## config.mk

```make
export PLATFORM = ihp-sg13g2
export DESIGN_NAME = frame_buffer_arbiter
export DESIGN_NICKNAME = d
export VERILOG_FILES = /design/src/rtl/frame_buffer_arbiter.sv
export SDC_FILE = /design/constraint.sdc
export NUM_CORES = 1
export LEC_CHECK = 0
export BUFFER_PORTS_ARGS = -buffer_cell sg13g2_buf_4
export CORE_MARGIN = 20
export CORE_UTILIZATION = 52
export DETAILED_ROUTE_END_ITERATION = 10
export HOLD_SLACK_MARGIN = 0.03
export PLACE_DENSITY = 0.88
export SYNTH_ARGS = -nofsm -noshare
export SYNTH_HDL_FRONTEND = slang
export SYNTH_SLANG_ARGS = --single-unit
```

## constraint.sdc

```tcl
create_clock -name clk -period 1.1 [get_ports clk]
set_input_delay 0.055 -clock clk [delete_from_list [all_inputs] [get_ports clk]]
set_output_delay 0.055 -clock clk [all_outputs]
set_load 0.1 [all_outputs]
```

## src/rtl/frame_buffer_arbiter.sv

```systemverilog
// Frame-buffer write arbiter: XL FIFO vs CPU with starvation guard; FB_ARB_DROP_COUNT_EN adds XL_drop_cnt.
// Latency CPU->FB 1 cycle, XL->FB 2 cycles; FB_wr_ready low freezes the slot, stalls CPU, and XL fills then drops.
module frame_buffer_arbiter #(
  parameter int mem_width      = 1,
  parameter int mem_addr_width = 20,
  parameter int fifo_depth     = 4,
  parameter int starve_limit   = 8
) (
  input  logic                      clk,
  input  logic                      rst,
  input  logic                      CPU_wr_valid,
  input  logic [mem_addr_width-1:0] CPU_wr_addr,
  input  logic [mem_width-1:0]      CPU_wr_data,
  output logic                      CPU_wr_ready,
  input  logic                      XL_wr_en,
  input  logic [mem_addr_width-1:0] XL_wr_addr,
  input  logic [mem_width-1:0]      XL_wr_data,
  output logic                      XL_full,
  output logic                      FB_wr_en,
  output logic [mem_addr_width-1:0] FB_wr_addr,
  output logic [mem_width-1:0]      FB_wr_data,
  input  logic                      FB_wr_ready
`ifdef FB_ARB_DROP_COUNT_EN
  , output logic [15:0]             XL_drop_cnt
`endif
);

  localparam int PW = $clog2(fifo_depth);
  localparam int CW = PW + 1;
  localparam int SW = $clog2(starve_limit + 1);
  localparam logic [CW-1:0] DEPTH_C = CW'(fifo_depth);
  localparam logic [SW-1:0] LIMIT_C = SW'(starve_limit);

  logic [mem_addr_width-1:0] fifo_addr_q [fifo_depth];
  logic [mem_width-1:0]      fifo_data_q [fifo_depth];
  logic [PW-1:0]             rd_ptr_q, rd_ptr_d, wr_ptr_q, wr_ptr_d;
  logic [CW-1:0]             count_q, count_d;
  logic [SW-1:0]             starve_q, starve_d;
  logic                      slot_vld_q, slot_vld_d;
  logic [mem_addr_width-1:0] slot_addr_q, slot_addr_d;
  logic [mem_width-1:0]      slot_data_q, slot_data_d;

  logic slot_free, fifo_empty, starved, sel_cpu, sel_fifo, push;

  assign slot_free  = !slot_vld_q || FB_wr_ready;
  assign fifo_empty = (count_q == '0);
  assign starved    = (starve_q == LIMIT_C);

  always_comb begin
    sel_cpu  = 1'b0;
    sel_fifo = 1'b0;
    if (!rst && slot_free) begin
      if (CPU_wr_valid && starved) sel_cpu = 1'b1;
      else if (!fifo_empty)        sel_fifo = 1'b1;
      else if (CPU_wr_valid)       sel_cpu = 1'b1;
    end
  end

  // A full FIFO still accepts a write when the head leaves in the same cycle.
  assign push = XL_wr_en && !rst && ((count_q != DEPTH_C) || sel_fifo);

  always_comb begin
    rd_ptr_d = rd_ptr_q;
    wr_ptr_d = wr_ptr_q;
    count_d  = count_q;
    if (push)     wr_ptr_d = wr_ptr_q + PW'(1);
    if (sel_fifo) rd_ptr_d = rd_ptr_q + PW'(1);
    if (push && !sel_fifo)      count_d = count_q + CW'(1);
    else if (!push && sel_fifo) count_d = count_q - CW'(1);
  end

  always_comb begin
    slot_vld_d  = slot_vld_q;
    slot_addr_d = slot_addr_q;
    slot_data_d = slot_data_q;
    if (sel_cpu) begin
      slot_vld_d  = 1'b1;
      slot_addr_d = CPU_wr_addr;
      slot_data_d = CPU_wr_data;
    end else if (sel_fifo) begin
      slot_vld_d  = 1'b1;
      slot_addr_d = fifo_addr_q[rd_ptr_q];
      slot_data_d = fifo_data_q[rd_ptr_q];
    end else if (slot_free) begin
      slot_vld_d  = 1'b0;
    end
  end

  always_comb begin
    starve_d = '0;
    if (CPU_wr_valid && !sel_cpu) starve_d = starved ? starve_q : starve_q + SW'(1);
  end

  always_ff @(posedge clk) begin
    if (rst) begin
      rd_ptr_q    <= '0;
      wr_ptr_q    <= '0;
      count_q     <= '0;
      starve_q    <= '0;
      slot_vld_q  <= 1'b0;
      slot_addr_q <= '0;
      slot_data_q <= '0;
    end else begin
      rd_ptr_q    <= rd_ptr_d;
      wr_ptr_q    <= wr_ptr_d;
      count_q     <= count_d;
      starve_q    <= starve_d;
      slot_vld_q  <= slot_vld_d;
      slot_addr_q <= slot_addr_d;
      slot_data_q <= slot_data_d;
    end
  end

  always_ff @(posedge clk) begin
    if (push) begin
      fifo_addr_q[wr_ptr_q] <= XL_wr_addr;
      fifo_data_q[wr_ptr_q] <= XL_wr_data;
    end
  end

`ifdef FB_ARB_DROP_COUNT_EN
  logic        drop;
  logic [15:0] drop_cnt_q, drop_cnt_d;

  assign drop = XL_wr_en && !rst && !push;

  always_comb begin
    drop_cnt_d = drop_cnt_q;
    if (drop && (drop_cnt_q != 16'hFFFF)) drop_cnt_d = drop_cnt_q + 16'd1;
  end

  always_ff @(posedge clk) begin
    if (rst) drop_cnt_q <= '0;
    else     drop_cnt_q <= drop_cnt_d;
  end

  assign XL_drop_cnt = drop_cnt_q;
`endif

  assign CPU_wr_ready = sel_cpu;
  assign XL_full      = (count_q == DEPTH_C);
  assign FB_wr_en     = slot_vld_q;
  assign FB_wr_addr   = slot_addr_q;
  assign FB_wr_data   = slot_data_q;

endmodule

```

==> summary.md, run 1 <==
| Metric | Value |
|---|---|
| Multiplexer share of the synthesized area | `0.226` |
| Ranking of synthesized cells by area | `sg13g2_dfrbpq_1, sg13g2_mux2_1, sg13g2_mux4_1` |
| Worst vdd ir | `8980 uV` |
| Global-route total usage across every layer | `0.112` |
| Critical path capture point type | `flip-flop` |
| Fraction of the yosys area taken by sequential cells | `0.562` |
| Chip width | `about 180 um` |
| Clk slew on worst S/H paths | `30 ps` |
| Htree depth | `5` |
| Metal4 wire len | `~2200 um` |
| Via count | `just over 5k` |
| Cts bufs inserted | `between 40 and 50` |
| Average via count per standard cell | `between 6 and 7` |
| Worst setup path category | `flip-flop to flip-flop` |
| Crit path max-delay family | `buffers and inverters` |
| Top FF cell, synth | `sg13g2_dfrbpq_1` |
| Synthesis-stage register bit count | `119` |
| Metal2 routed wirelength after detailed routing | `15200 um` |
| Core footprint | `between 15000 and 20000 sq um` |
| Number of I/O pins | `71` |
| Final TNS setup | `-17230 ps` |
| Maximum cell stage delay along the critical path | `200 ps` |
| Launching element type of the critical path | `flip-flop` |
| Number of buffer cells added on primary ports | `70` |
| Peak Freq | `about 740 MHz` |
| Xor/xnor cell area share of the yosys netlist | `0.00840` |
| CP Data Required Time | `1340 ps` |
| Clock tree from TritonCTS | `built` |
| DRC | `0` |
| Fraction of layout instances using a drive strength above 1 | `0.281` |
| Simple-gate area share of the yosys netlist | `0.0432` |
| Pwr Total | `15.7 mW` |
| Number of placed cells counting well taps | `640` |
| Final design utilization | `0.821` |
| Share of the clock period used by the worst path | `1.23` |
| Wire length of the first global-routing pass | `41000 um` |
| Latest clock arrival within the worst-skew pair | `370 ps` |
| DP Wirelength | `roughly 14000 um` |
| Violated checks | `fanout limit, setup timing` |
| Outcome | `complete, but fails checks` |
| CTS max path bufs | `3` |
| Routability Congestion | `0.531` |
| Final std cells w/o fill | `771` |
| Share of the synthesized area in the top cell type | `0.562` |
| Crit path max-delay cell type | `sg13g2_dfrbpq_1` |
| Reported max-cap violation count | `0` |
| Final worst path period need | `1350 ps` |
| Buffers & Inverters on Critical Path | `4` |
| Area Growth Syn to Fin | `51.6%` |
| Leakage power figure | `415 nW` |
| Pin count of the biggest net entering global routing | `17` |
| Power density cells | `999 nW/um^2` |
| Total congestion overflow | `0` |
| Leading cell types in the layout, fill and taps excluded | `sg13g2_tiehi, sg13g2_dfrbpq_1, sg13g2_mux2_1` |
| Critical path peak fanout | `8` |
| Ordered cell list for the critical path | `nor2_2 > and3_1 > o21ai_1 > buf_2 > buf_1 > nand4_1 > buf_4 > buf_16 > mux2_1` |
| Die footprint | `32800 sq um` |
| Transition at the pin with the smallest max-transition slack | `about 260 ps` |
| Initial DRT Pass Iterations | `6` |
| Setup WS post-layout | `-253 ps` |
| Compound-Gate Fraction of Synth Area | `0.0817` |
| Initial detailed-routing violation count | `457` |
| Syn_area_per_cell | `24.3 sq um` |
| Count of different cell masters after synthesis | `32` |
| Chip Height | `181 um` |
| Antenna violations before repair | `0` |
| Tightest Hold Check Type | `primary input to flip-flop` |
| Post-placement cell area | `approximately 13000 sq um` |
| Final Cell Area | `15700 sq um` |
| Worst setup slack after placement | `-191 ps` |
| Master cell of the clock root buffer | `sg13g2_buf_8` |
| Antenna viol nets, final | `0` |
| Starting density of the core | `0.542` |
| Clock skew | `between 10 and 15 ps` |
| Pins over their fanout limit | `1` |
| Synth area leader | `sg13g2_dfrbpq_1` |
| Dominant combinational cell family by area after synthesis | `multiplexers` |
| Final-report hold violation count | `0` |
| Worst slew margin relative to its limit | `0.895` |
| Vias in the first global route | `5209` |
| Routed wire length | `28200 um` |
| Post-route worst hold slack | `56.4 ps` |
| Post-synthesis instance area | `around 10000 sq um` |
| Commonest non-fill, non-tap cell in the layout | `sg13g2_tiehi` |
| Routed length on Metal3 | `between 10000 and 15000 um` |
| Final #Nets | `811` |
| Setup-failing EPs final | `~110` |
| Tapcells | `0` |
| Pins over their slew limit | `0` |
| Std cell rows | `36` |
| Total number of yosys warnings | `1` |
| Data arrival time of the critical path | `1590 ps` |
| Ant. Diodes | `0` |
| Mapped Cells | `426` |
| Number of sinks on the clock net | `119` |
| DR WL/cell | `36.5 um` |
| Unrepaired setup endpoints after global routing | `yes` |
==> cells in the mapped netlist (all sizes together), types with 2 or more instances <==
cell type	number
nand3	5
and3	2
dfrbpq	119
mux4	21
a221oi	22
nand2	7
xnor2	3
a21oi	29
nand4	5
inv	27
xor2	3
o21ai	28
nor2b	4
mux2	85
nor2	14
nor3	6
buf	39
==> cell families (layout without fill, tap and decap cells) <==
logic type / after synthesis / count (layout)
AO/OA/AOI/OAI: 80 / 80
XOR/XNOR: 6 / 6
buffers and inverters: 66 / 293
flip-flops: 119 / 119
multiplexers: 106 / 106
other: 1 / 119
AND/OR/NAND/NOR: 48 / 48
==> sequential cells by signal, summed over array words and instances (netlist names), named ones only <==
name,count
FB_wr_addr,20
FB_wr_data,1
FB_wr_en,1
count_q,3
fifo_addr_q,80
fifo_data_q,4
rd_ptr_q,2
starve_q,4
wr_ptr_q,2
==> worst paths after layout <==
path                                   start                      endpoint  slack, ps  depth (start not counted)
hold reg to reg   FB_wr_addr[6]$_SDFFE_PP0P_    FB_wr_addr[6]$_SDFFE_PP0P_        310                          2
hold / removal                           rst       count_q[2]$_SDFFE_PP0P_         60                          5
setup / recovery    starve_q[0]$_SDFFE_PP0N_  fifo_addr_q[0][11]$_DFFE_PP_       -250                          9
setup reg to reg    starve_q[0]$_SDFFE_PP0N_  fifo_addr_q[0][11]$_DFFE_PP_       -250                          9
==> worst min-delay path, stage by stage <==
cell and delay [ps]:
sg13g2_buf_4 80, sg13g2_inv_4 30, sg13g2_buf_1 120, sg13g2_o21ai_1 60
sg13g2_nor2_1 30
==> metal layers <==
layer | global-route usage | vias to the layer above | part of all wire
Metal1 | - | 2233 | -
Metal2 | 0.305 | 2508 | 0.54
Metal3 | 0.154 | 307 | 0.38
Metal4 | 0.00927 | 4 | 0.078
Metal5 | 0 | - | 0.0012
==> cell type report <==
| class | count | area [sq um] |
|---|---|---|
| clock buffers | 49 | 1500 |
| clock inverters | 9 | 49.0 |
| fillers | 508 | 3420 |
| inverters | 27 | 152 |
| multi-input cells | 240 | 3900 |
| flip-flops and latches | 119 | 5840 |
| tie cells | 119 | 864 |
| repair buffers | 208 | 3400 |
==> power breakdown <==
part / internal (mW) / switching, mW / total, mW
clock: 4.33 / 1.86 / 6.19
combinational: 1.07 / 0.985 / 2.05
sequential: 7.04 / 0.410 / 7.45
==> what timing repair did <==
| action | 4_1_cts | 5_1_grt |
|---|---|---|
| setup buffers | 29 | 10 |
| pin swaps | 16 | 21 |
| endpoints found under the setup margin | 108 | 121 |
| gates resized for setup | 50 | 27 |
| gates cloned | 0 | 0 |
| hold endpoints to repair | 112 | 0 |
| hold buffers | 45 | 0 |
(Power assumes the default switching activity.)
==> run 2, diff against run 1 <==
- SKIP_LAST_GASP: default -> 1
==> run 2 against run 1 <==
Net effect: via count shrank 0.51%; the run still ends with fanout limit, setup timing unresolved; worst hold slack gained 7.1 ps; final cell count grew 0.13%; setup slack lost 1.5 ps; critical endpoint is now fifo_addr_q[0][5]$_DFFE_PP_.
==> summary.md, run 2 (synthesis gave the netlist of run 1 again) <==
| Metric | Value |
|---|---|
| Number of buffer cells added on primary ports | `70` |
| DR WL/cell | `36.5 um` |
| Htree depth | `5` |
| Clock skew | `7.86 ps` |
| Chip width | `181 um` |
| Maximum cell stage delay along the critical path | `170 ps` |
| Antenna violations before repair | `0` |
| Wire length of the first global-routing pass | `just over 40000 um` |
| Final-report hold violation count | `0` |
| Vias in the first global route | `5208` |
| Worst setup path category | `flip-flop to flip-flop` |
| DRC | `0` |
| Commonest non-fill, non-tap cell in the layout | `sg13g2_tiehi` |
| Latest clock arrival within the worst-skew pair | `between 300 and 400 ps` |
| Number of sinks on the clock net | `between 100 and 150` |
| Leading cell types in the layout, fill and taps excluded | `sg13g2_tiehi, sg13g2_dfrbpq_1, sg13g2_mux2_1` |
| Average via count per standard cell | `6.51` |
| Master cell of the clock root buffer | `sg13g2_buf_8` |
| Final Cell Area | `15600 sq um` |
| Leakage power figure | `a little over 400 nW` |
| Number of flip-flops in the largest register | `80` |
| CTS max path bufs | `3` |
| Chip Height | `181 um` |
| Antenna viol nets, final | `0` |
| Die footprint | `roughly 33000 sq um` |
| Peak Freq | `around 740 MHz` |
| Power density cells | `1000 nW/um^2` |
| Launching element type of the critical path | `flip-flop` |
| Setup-failing EPs final | `113` |
| Initial DRT Pass Iterations | `5` |
| Final #Nets | `~800` |
| DP Wirelength | `14300 um` |
| Crit path max-delay family | `buffers and inverters` |
| Core footprint | `19100 sq um` |
| Final worst path period need | `about 1400 ps` |
| Most flop-heavy register | `fifo_addr_q` |
| Worst slew margin relative to its limit | `0.901` |
| Pwr Total | `15.7 mW` |
| Buffers & Inverters on Critical Path | `4` |
| Outcome | `complete, but fails checks` |
| CP Data Required Time | `1340 ps` |
| Critical path peak fanout | `7` |
| Cts bufs inserted | `~50` |
| Ant. Diodes | `0` |
| Number of I/O pins | `about 70` |
| Unrepaired setup endpoints after global routing | `yes` |
| Clk slew on worst S/H paths | `~20 ps` |
| Worst vdd ir | `7280 uV` |
| Total congestion overflow | `0` |
| Critical path capture point type | `flip-flop` |
| Violated checks | `fanout limit, setup timing` |
| Fraction of layout instances using a drive strength above 1 | `0.273` |
| Starting density of the core | `0.542` |
| Clock tree from TritonCTS | `built` |
| Initial detailed-routing violation count | `500` |
| Std cell rows | `36` |
| Via count | `just over 5k` |
| Pin count of the biggest net entering global routing | `17` |
| Share of the clock period used by the worst path | `1.23` |
| Routability Congestion | `0.531` |
| Data arrival time of the critical path | `1590 ps` |
| Pins over their slew limit | `0` |
| Ordered cell list for the critical path | `nor2b_2 > and3_1 > o21ai_1 > buf_2 > buf_1 > nand4_1 > buf_4 > buf_8 > mux2_1` |
| Tapcells | `0` |
| Area Growth Syn to Fin | `50.8%` |
| Final TNS setup | `-17450 ps` |
| Setup WS post-layout | `-255 ps` |
| Post-placement cell area | `12500 sq um` |
| Routed wire length | `~28000 um` |
| Pins over their fanout limit | `1` |
| Tightest Hold Check Type | `primary input to flip-flop` |
| Reported max-cap violation count | `0` |
| Final design utilization | `0.817` |
| Crit path max-delay cell type | `sg13g2_dfrbpq_1` |
| Transition at the pin with the smallest max-transition slack | `248 ps` |
| Global-route total usage across every layer | `0.112` |
run 2: per-layer routing:
metal	vias to the layer above	GRT usage	wire length [um]
Metal5	-	0	29
Metal2	2469	0.305	15000
Metal1	2236	-	-
Metal4	6	0.00927	2370
Metal3	315	0.154	10800
run 2: cell type report:
type | instances | area, sq um
Clock buffer | 49 | 1500
Clock inverter | 9 | 49.0
Fill cell | 529 | 3500
Inverter | 27 | 152
Multi-Input combinational cell | 240 | 3870
Sequential cell | 119 | 5840
Tie cell | 119 | 864
Timing Repair Buffer | 209 | 3360
run 2: report_power, final:
part	switching (mW)	total, mW	internal (mW)
Combinational	0.986	2.05	1.06
Sequential	0.407	7.45	7.04
Clock	1.86	6.19	4.33
Total	3.25	15.7	12.4
run 2: metrics by stage:
step                      std cells  hold slack [ps]  setup WS, ps
final                           772             63.4          -255
after global routing            772             65.3          -300
after CTS                       771             43.8          -135
after detailed placement        640              225          -191
after global placement          640              224         -77.2
after floorplan                 544              186          -435
run 2: repair_timing:
item                                    CTS  global route
endpoints found under the hold margin   112             0
gates resized for setup                  49            16
pin swaps                                16            13
gates cloned                              0             0
hold buffers                             45             0
endpoints found under the setup margin  108           121
setup buffers                            29            10
run 2: final timing paths:
kind	from	to	slack, ps	depth (start not counted)
max	starve_q[3]$_SDFFE_PP0N_	fifo_addr_q[0][5]$_DFFE_PP_	-250	9
min reg2reg	FB_wr_addr[0]$_SDFFE_PP0P_	FB_wr_addr[0]$_SDFFE_PP0P_	310	2
max reg2reg	starve_q[3]$_SDFFE_PP0N_	fifo_addr_q[0][5]$_DFFE_PP_	-250	9
min	rst	count_q[2]$_SDFFE_PP0P_	60	5
run 2: worst register-to-register path: stages, from the launching register on:
cell	delay, ps
sg13g2_dfrbpq_1	170
sg13g2_nor2b_2	90
sg13g2_and3_1	100
sg13g2_o21ai_1	90
sg13g2_buf_2	130
sg13g2_buf_1	90
sg13g2_nand4_1	140
sg13g2_buf_4	150
sg13g2_buf_8	100
sg13g2_mux2_1	150
==> run 3, diff against run 2 <==
- ABC_AREA: default -> 1
- PLACE_DENSITY: 0.88 -> 0.87
- SLEW_MARGIN: default -> 20
==> run 3 against run 2 <==
Net effect: clock power is 3.6% higher; worst hold slack better by 91 ps; non-clock buffer count increased by 48; combinational power rose to 3.2 times the previous value; highest routed layer unchanged; the run still ends with fanout limit, setup timing unresolved.
==> summary.md, run 3 <==
| Metric | Value |
|---|---|
| Outcome | `complete, but fails checks` |
| Violated checks | `fanout limit, setup timing` |
| Final-report hold violation count | `0` |
| Ant. Diodes | `0` |
| Number of sinks on the clock net | `approximately 120` |
| Global-route total usage across every layer | `0.142` |
| Setup WS post-layout | `-381 ps` |
| Internal power summed over all cells | `between 10 and 15 mW` |
| Tightest Hold Check Type | `primary input to flip-flop` |
| Htree depth | `5` |
| Post-placement cell area | `12800 sq um` |
| Area Growth Syn to Fin | `61.8%` |
| CP Data Required Time | `1340 ps` |
| DRC | `0` |
| Clock skew | `8.90 ps` |
| Critical path capture point type | `flip-flop` |
| Number of placed cells counting well taps | `853` |
| Leading cell types in the layout, fill and taps excluded | `sg13g2_tiehi, sg13g2_dfrbpq_1, sg13g2_o21ai_1` |
| Cts bufs inserted | `49` |
| Commonest non-fill, non-tap cell in the layout | `sg13g2_tiehi` |
| Final design utilization | `0.881` |
| Worst slew margin relative to its limit | `0.901` |
| Top FF cell, synth | `sg13g2_dfrbpq_1` |
| Leakage power figure | `366 nW` |
| Final std cells w/o fill | `1012` |
| Mapped Cells | `626` |
| Pins over their slew limit | `0` |
| Average via count per standard cell | `6.97` |
| Data arrival time of the critical path | `1720 ps` |
| Core footprint | `~19000 sq um` |
| Ranking of synthesized cells by area | `sg13g2_dfrbpq_1, sg13g2_o21ai_1, sg13g2_nand2_1` |
| Count of different cell masters after synthesis | `26` |
| Starting density of the core | `0.545` |
| Initial detailed-routing violation count | `975` |
| Via count | `7056` |
| Number of buffer cells added on primary ports | `70` |
| Worst vdd ir | `28200 uV` |
| Number of I/O pins | `between 70 and 80` |
| Pin count of the biggest net entering global routing | `17` |
| Initial DRT Pass Iterations | `5` |
| Syn_area_per_cell | `approximately 17 sq um` |
| Reg power frac | `0.390` |
| Final Cell Area | `approximately 17000 sq um` |
| Reported max-cap violation count | `0` |
| Post-synthesis instance area | `between 10000 and 15000 sq um` |
| Share of the synthesized area in the top cell type | `0.555` |
| CTS max path bufs | `3` |
| DR WL/cell | `40.3 um` |
| Antenna violations before repair | `0` |
| Final TNS setup | `-25520 ps` |
| Share of the clock period used by the worst path | `1.35` |
| Die footprint | `33200 sq um` |
| Vias in the first global route | `6489` |
| Most repeated cell in the gate-level netlist after synthesis | `sg13g2_nand2_1` |
| Antenna viol nets, final | `0` |
| DP Wirelength | `around 16000 um` |
| Peak Freq | `approximately 680 MHz` |
| Pins over their fanout limit | `1` |
| Critical path peak fanout | `4` |
| Final #Nets | `roughly 1.1k` |
| Latest clock arrival within the worst-skew pair | `380 ps` |
| Fill cell instance count of the final layout | `446` |
| Number of flip-flops in the largest register | `80` |
| Std cell rows | `36` |
| Post-route worst hold slack | `155 ps` |
| Fraction of layout instances using a drive strength above 1 | `0.334` |
| Switching Share | `0.322` |
| Total number of yosys warnings | `1` |
| Synthesis-stage register bit count | `about 120` |
| Net switching power figure | `6.80 mW` |
| Transition at the pin with the smallest max-transition slack | `249 ps` |
| Fraction of power consumed by the clock network | `0.304` |
| Total congestion overflow | `0` |
| Launching element type of the critical path | `flip-flop` |
| Chip width | `182 um` |
| Fraction of the yosys area taken by sequential cells | `0.555` |
| Power density cells | `1240 nW/um^2` |
| Setup-failing EPs final | `121` |
| Synth area leader | `sg13g2_dfrbpq_1` |
| Final worst path period need | `around 1500 ps` |
| Unrepaired setup endpoints after global routing | `yes` |
| Routed wire length | `40800 um` |
| Wire length of the first global-routing pass | `51900 um` |
| Commonest cells in the synthesized netlist | `sg13g2_nand2_1, sg13g2_dfrbpq_1, sg13g2_o21ai_1, sg13g2_a21oi_1, sg13g2_inv_1` |
| Routability Congestion | `0.493` |
| Master cell of the clock root buffer | `sg13g2_buf_8` |
| Worst setup path category | `flip-flop to flip-flop` |
| Most flop-heavy register | `fifo_addr_q` |
| Clock tree from TritonCTS | `built` |
| Chip Height | `182 um` |
| Comb pwr share | `0.307` |
| Tapcells | `0` |
| Clk slew on worst S/H paths | `30 ps` |
## run 3: changes by cell type in the layout (fill, tap and decap cells not counted), sizes merged, moves of 12 or more
cell / change
a21oi: +58
a22oi: +20
mux2: -85
nor2b: +20
buf: +49
mux4: -21
o21ai: +80
inv: +12
a221oi: -22
nand2: +140
## run 3: cells by family (layout without fill, tap and decap cells)
kind of cell	after synthesis	after routing	synth area share
AOI/OAI and AO/OA	216	216	0.191
and+or+nand+nor	201	201	0.154
DFF	119	119	0.555
buffers and inverters	87	355	0.0966
xor gates and xnor gates	2	2	0.00277
other	1	119	0.000691
## run 3: power by group through the flow
stage          clock (mW)  sequential [mW]  combinational (mW)
6_report             6.41             8.22                6.47
5_1_grt              6.58             8.27                6.72
4_1_cts              6.14             8.08                5.22
3_5_place_dp            0             8.06                4.47
3_3_place_gp            0             8.01                4.33
2_1_floorplan           0             9.09                2.16
## run 3: path summary, 6_finish.rpt
path | startpoint | endpoint | slack (ps) | cells after the start
setup / recovery | FB_wr_en$_SDFFE_PP0P_ | count_q[2]$_SDFFE_PP0P_ | -380 | 11
hold / removal | rst | count_q[1]$_SDFFE_PP0P_ | 150 | 5
setup reg to reg | FB_wr_en$_SDFFE_PP0P_ | count_q[2]$_SDFFE_PP0P_ | -380 | 11
hold reg to reg | fifo_addr_q[3][12]$_DFFE_PP_ | fifo_addr_q[3][12]$_DFFE_PP_ | 290 | 2
## run 3: area by class of cell
class,instances,area (sq um),area share
Sequential cell,119,5840,0.344
Tie cell,119,864,0.0509
Timing Repair Buffer,257,4440,0.262
Clock inverter,9,49.0,0.00288
Inverter,39,243,0.0143
Clock buffer,50,1510,0.0890
Multi-Input combinational cell,419,4030,0.238
## run 3: metal layers
layer,global-route usage,up-vias,routed length (um)
Metal2,0.364,3448,18300
Metal5,0.00126,-,83
Metal4,0.0370,13,7330
Metal3,0.189,757,15100
Metal1,-,2838,-
## run 3: stage by stage
step                setup slack, ps  total power, mW
finish                         -381             21.1
global route                   -474             21.6
CTS                            -130             19.4
detailed placement            -51.2             12.5
global placement               7.73             12.3
floorplan                      -215             11.2
## run 3: worst max-delay path, stage by stage (launching register included)
cell and delay (ps):
sg13g2_dfrbpq_2 180, sg13g2_a21oi_2 100, sg13g2_buf_2 110, sg13g2_buf_1 70, sg13g2_buf_2 80, sg13g2_nand3_1 120
sg13g2_buf_2 140, sg13g2_nor2_2 110, sg13g2_nand2_1 150, sg13g2_nand3_1 100, sg13g2_nand2_1 80, sg13g2_nor2b_1 100
## run 3: repair_timing
action	in CTS	in global routing
setup buffers	36	28
gates resized for setup	91	89
hold endpoints to repair	112	0
hold buffers	45	0
endpoints found under the setup margin	105	121
pin swaps	20	34
cloned	0	0
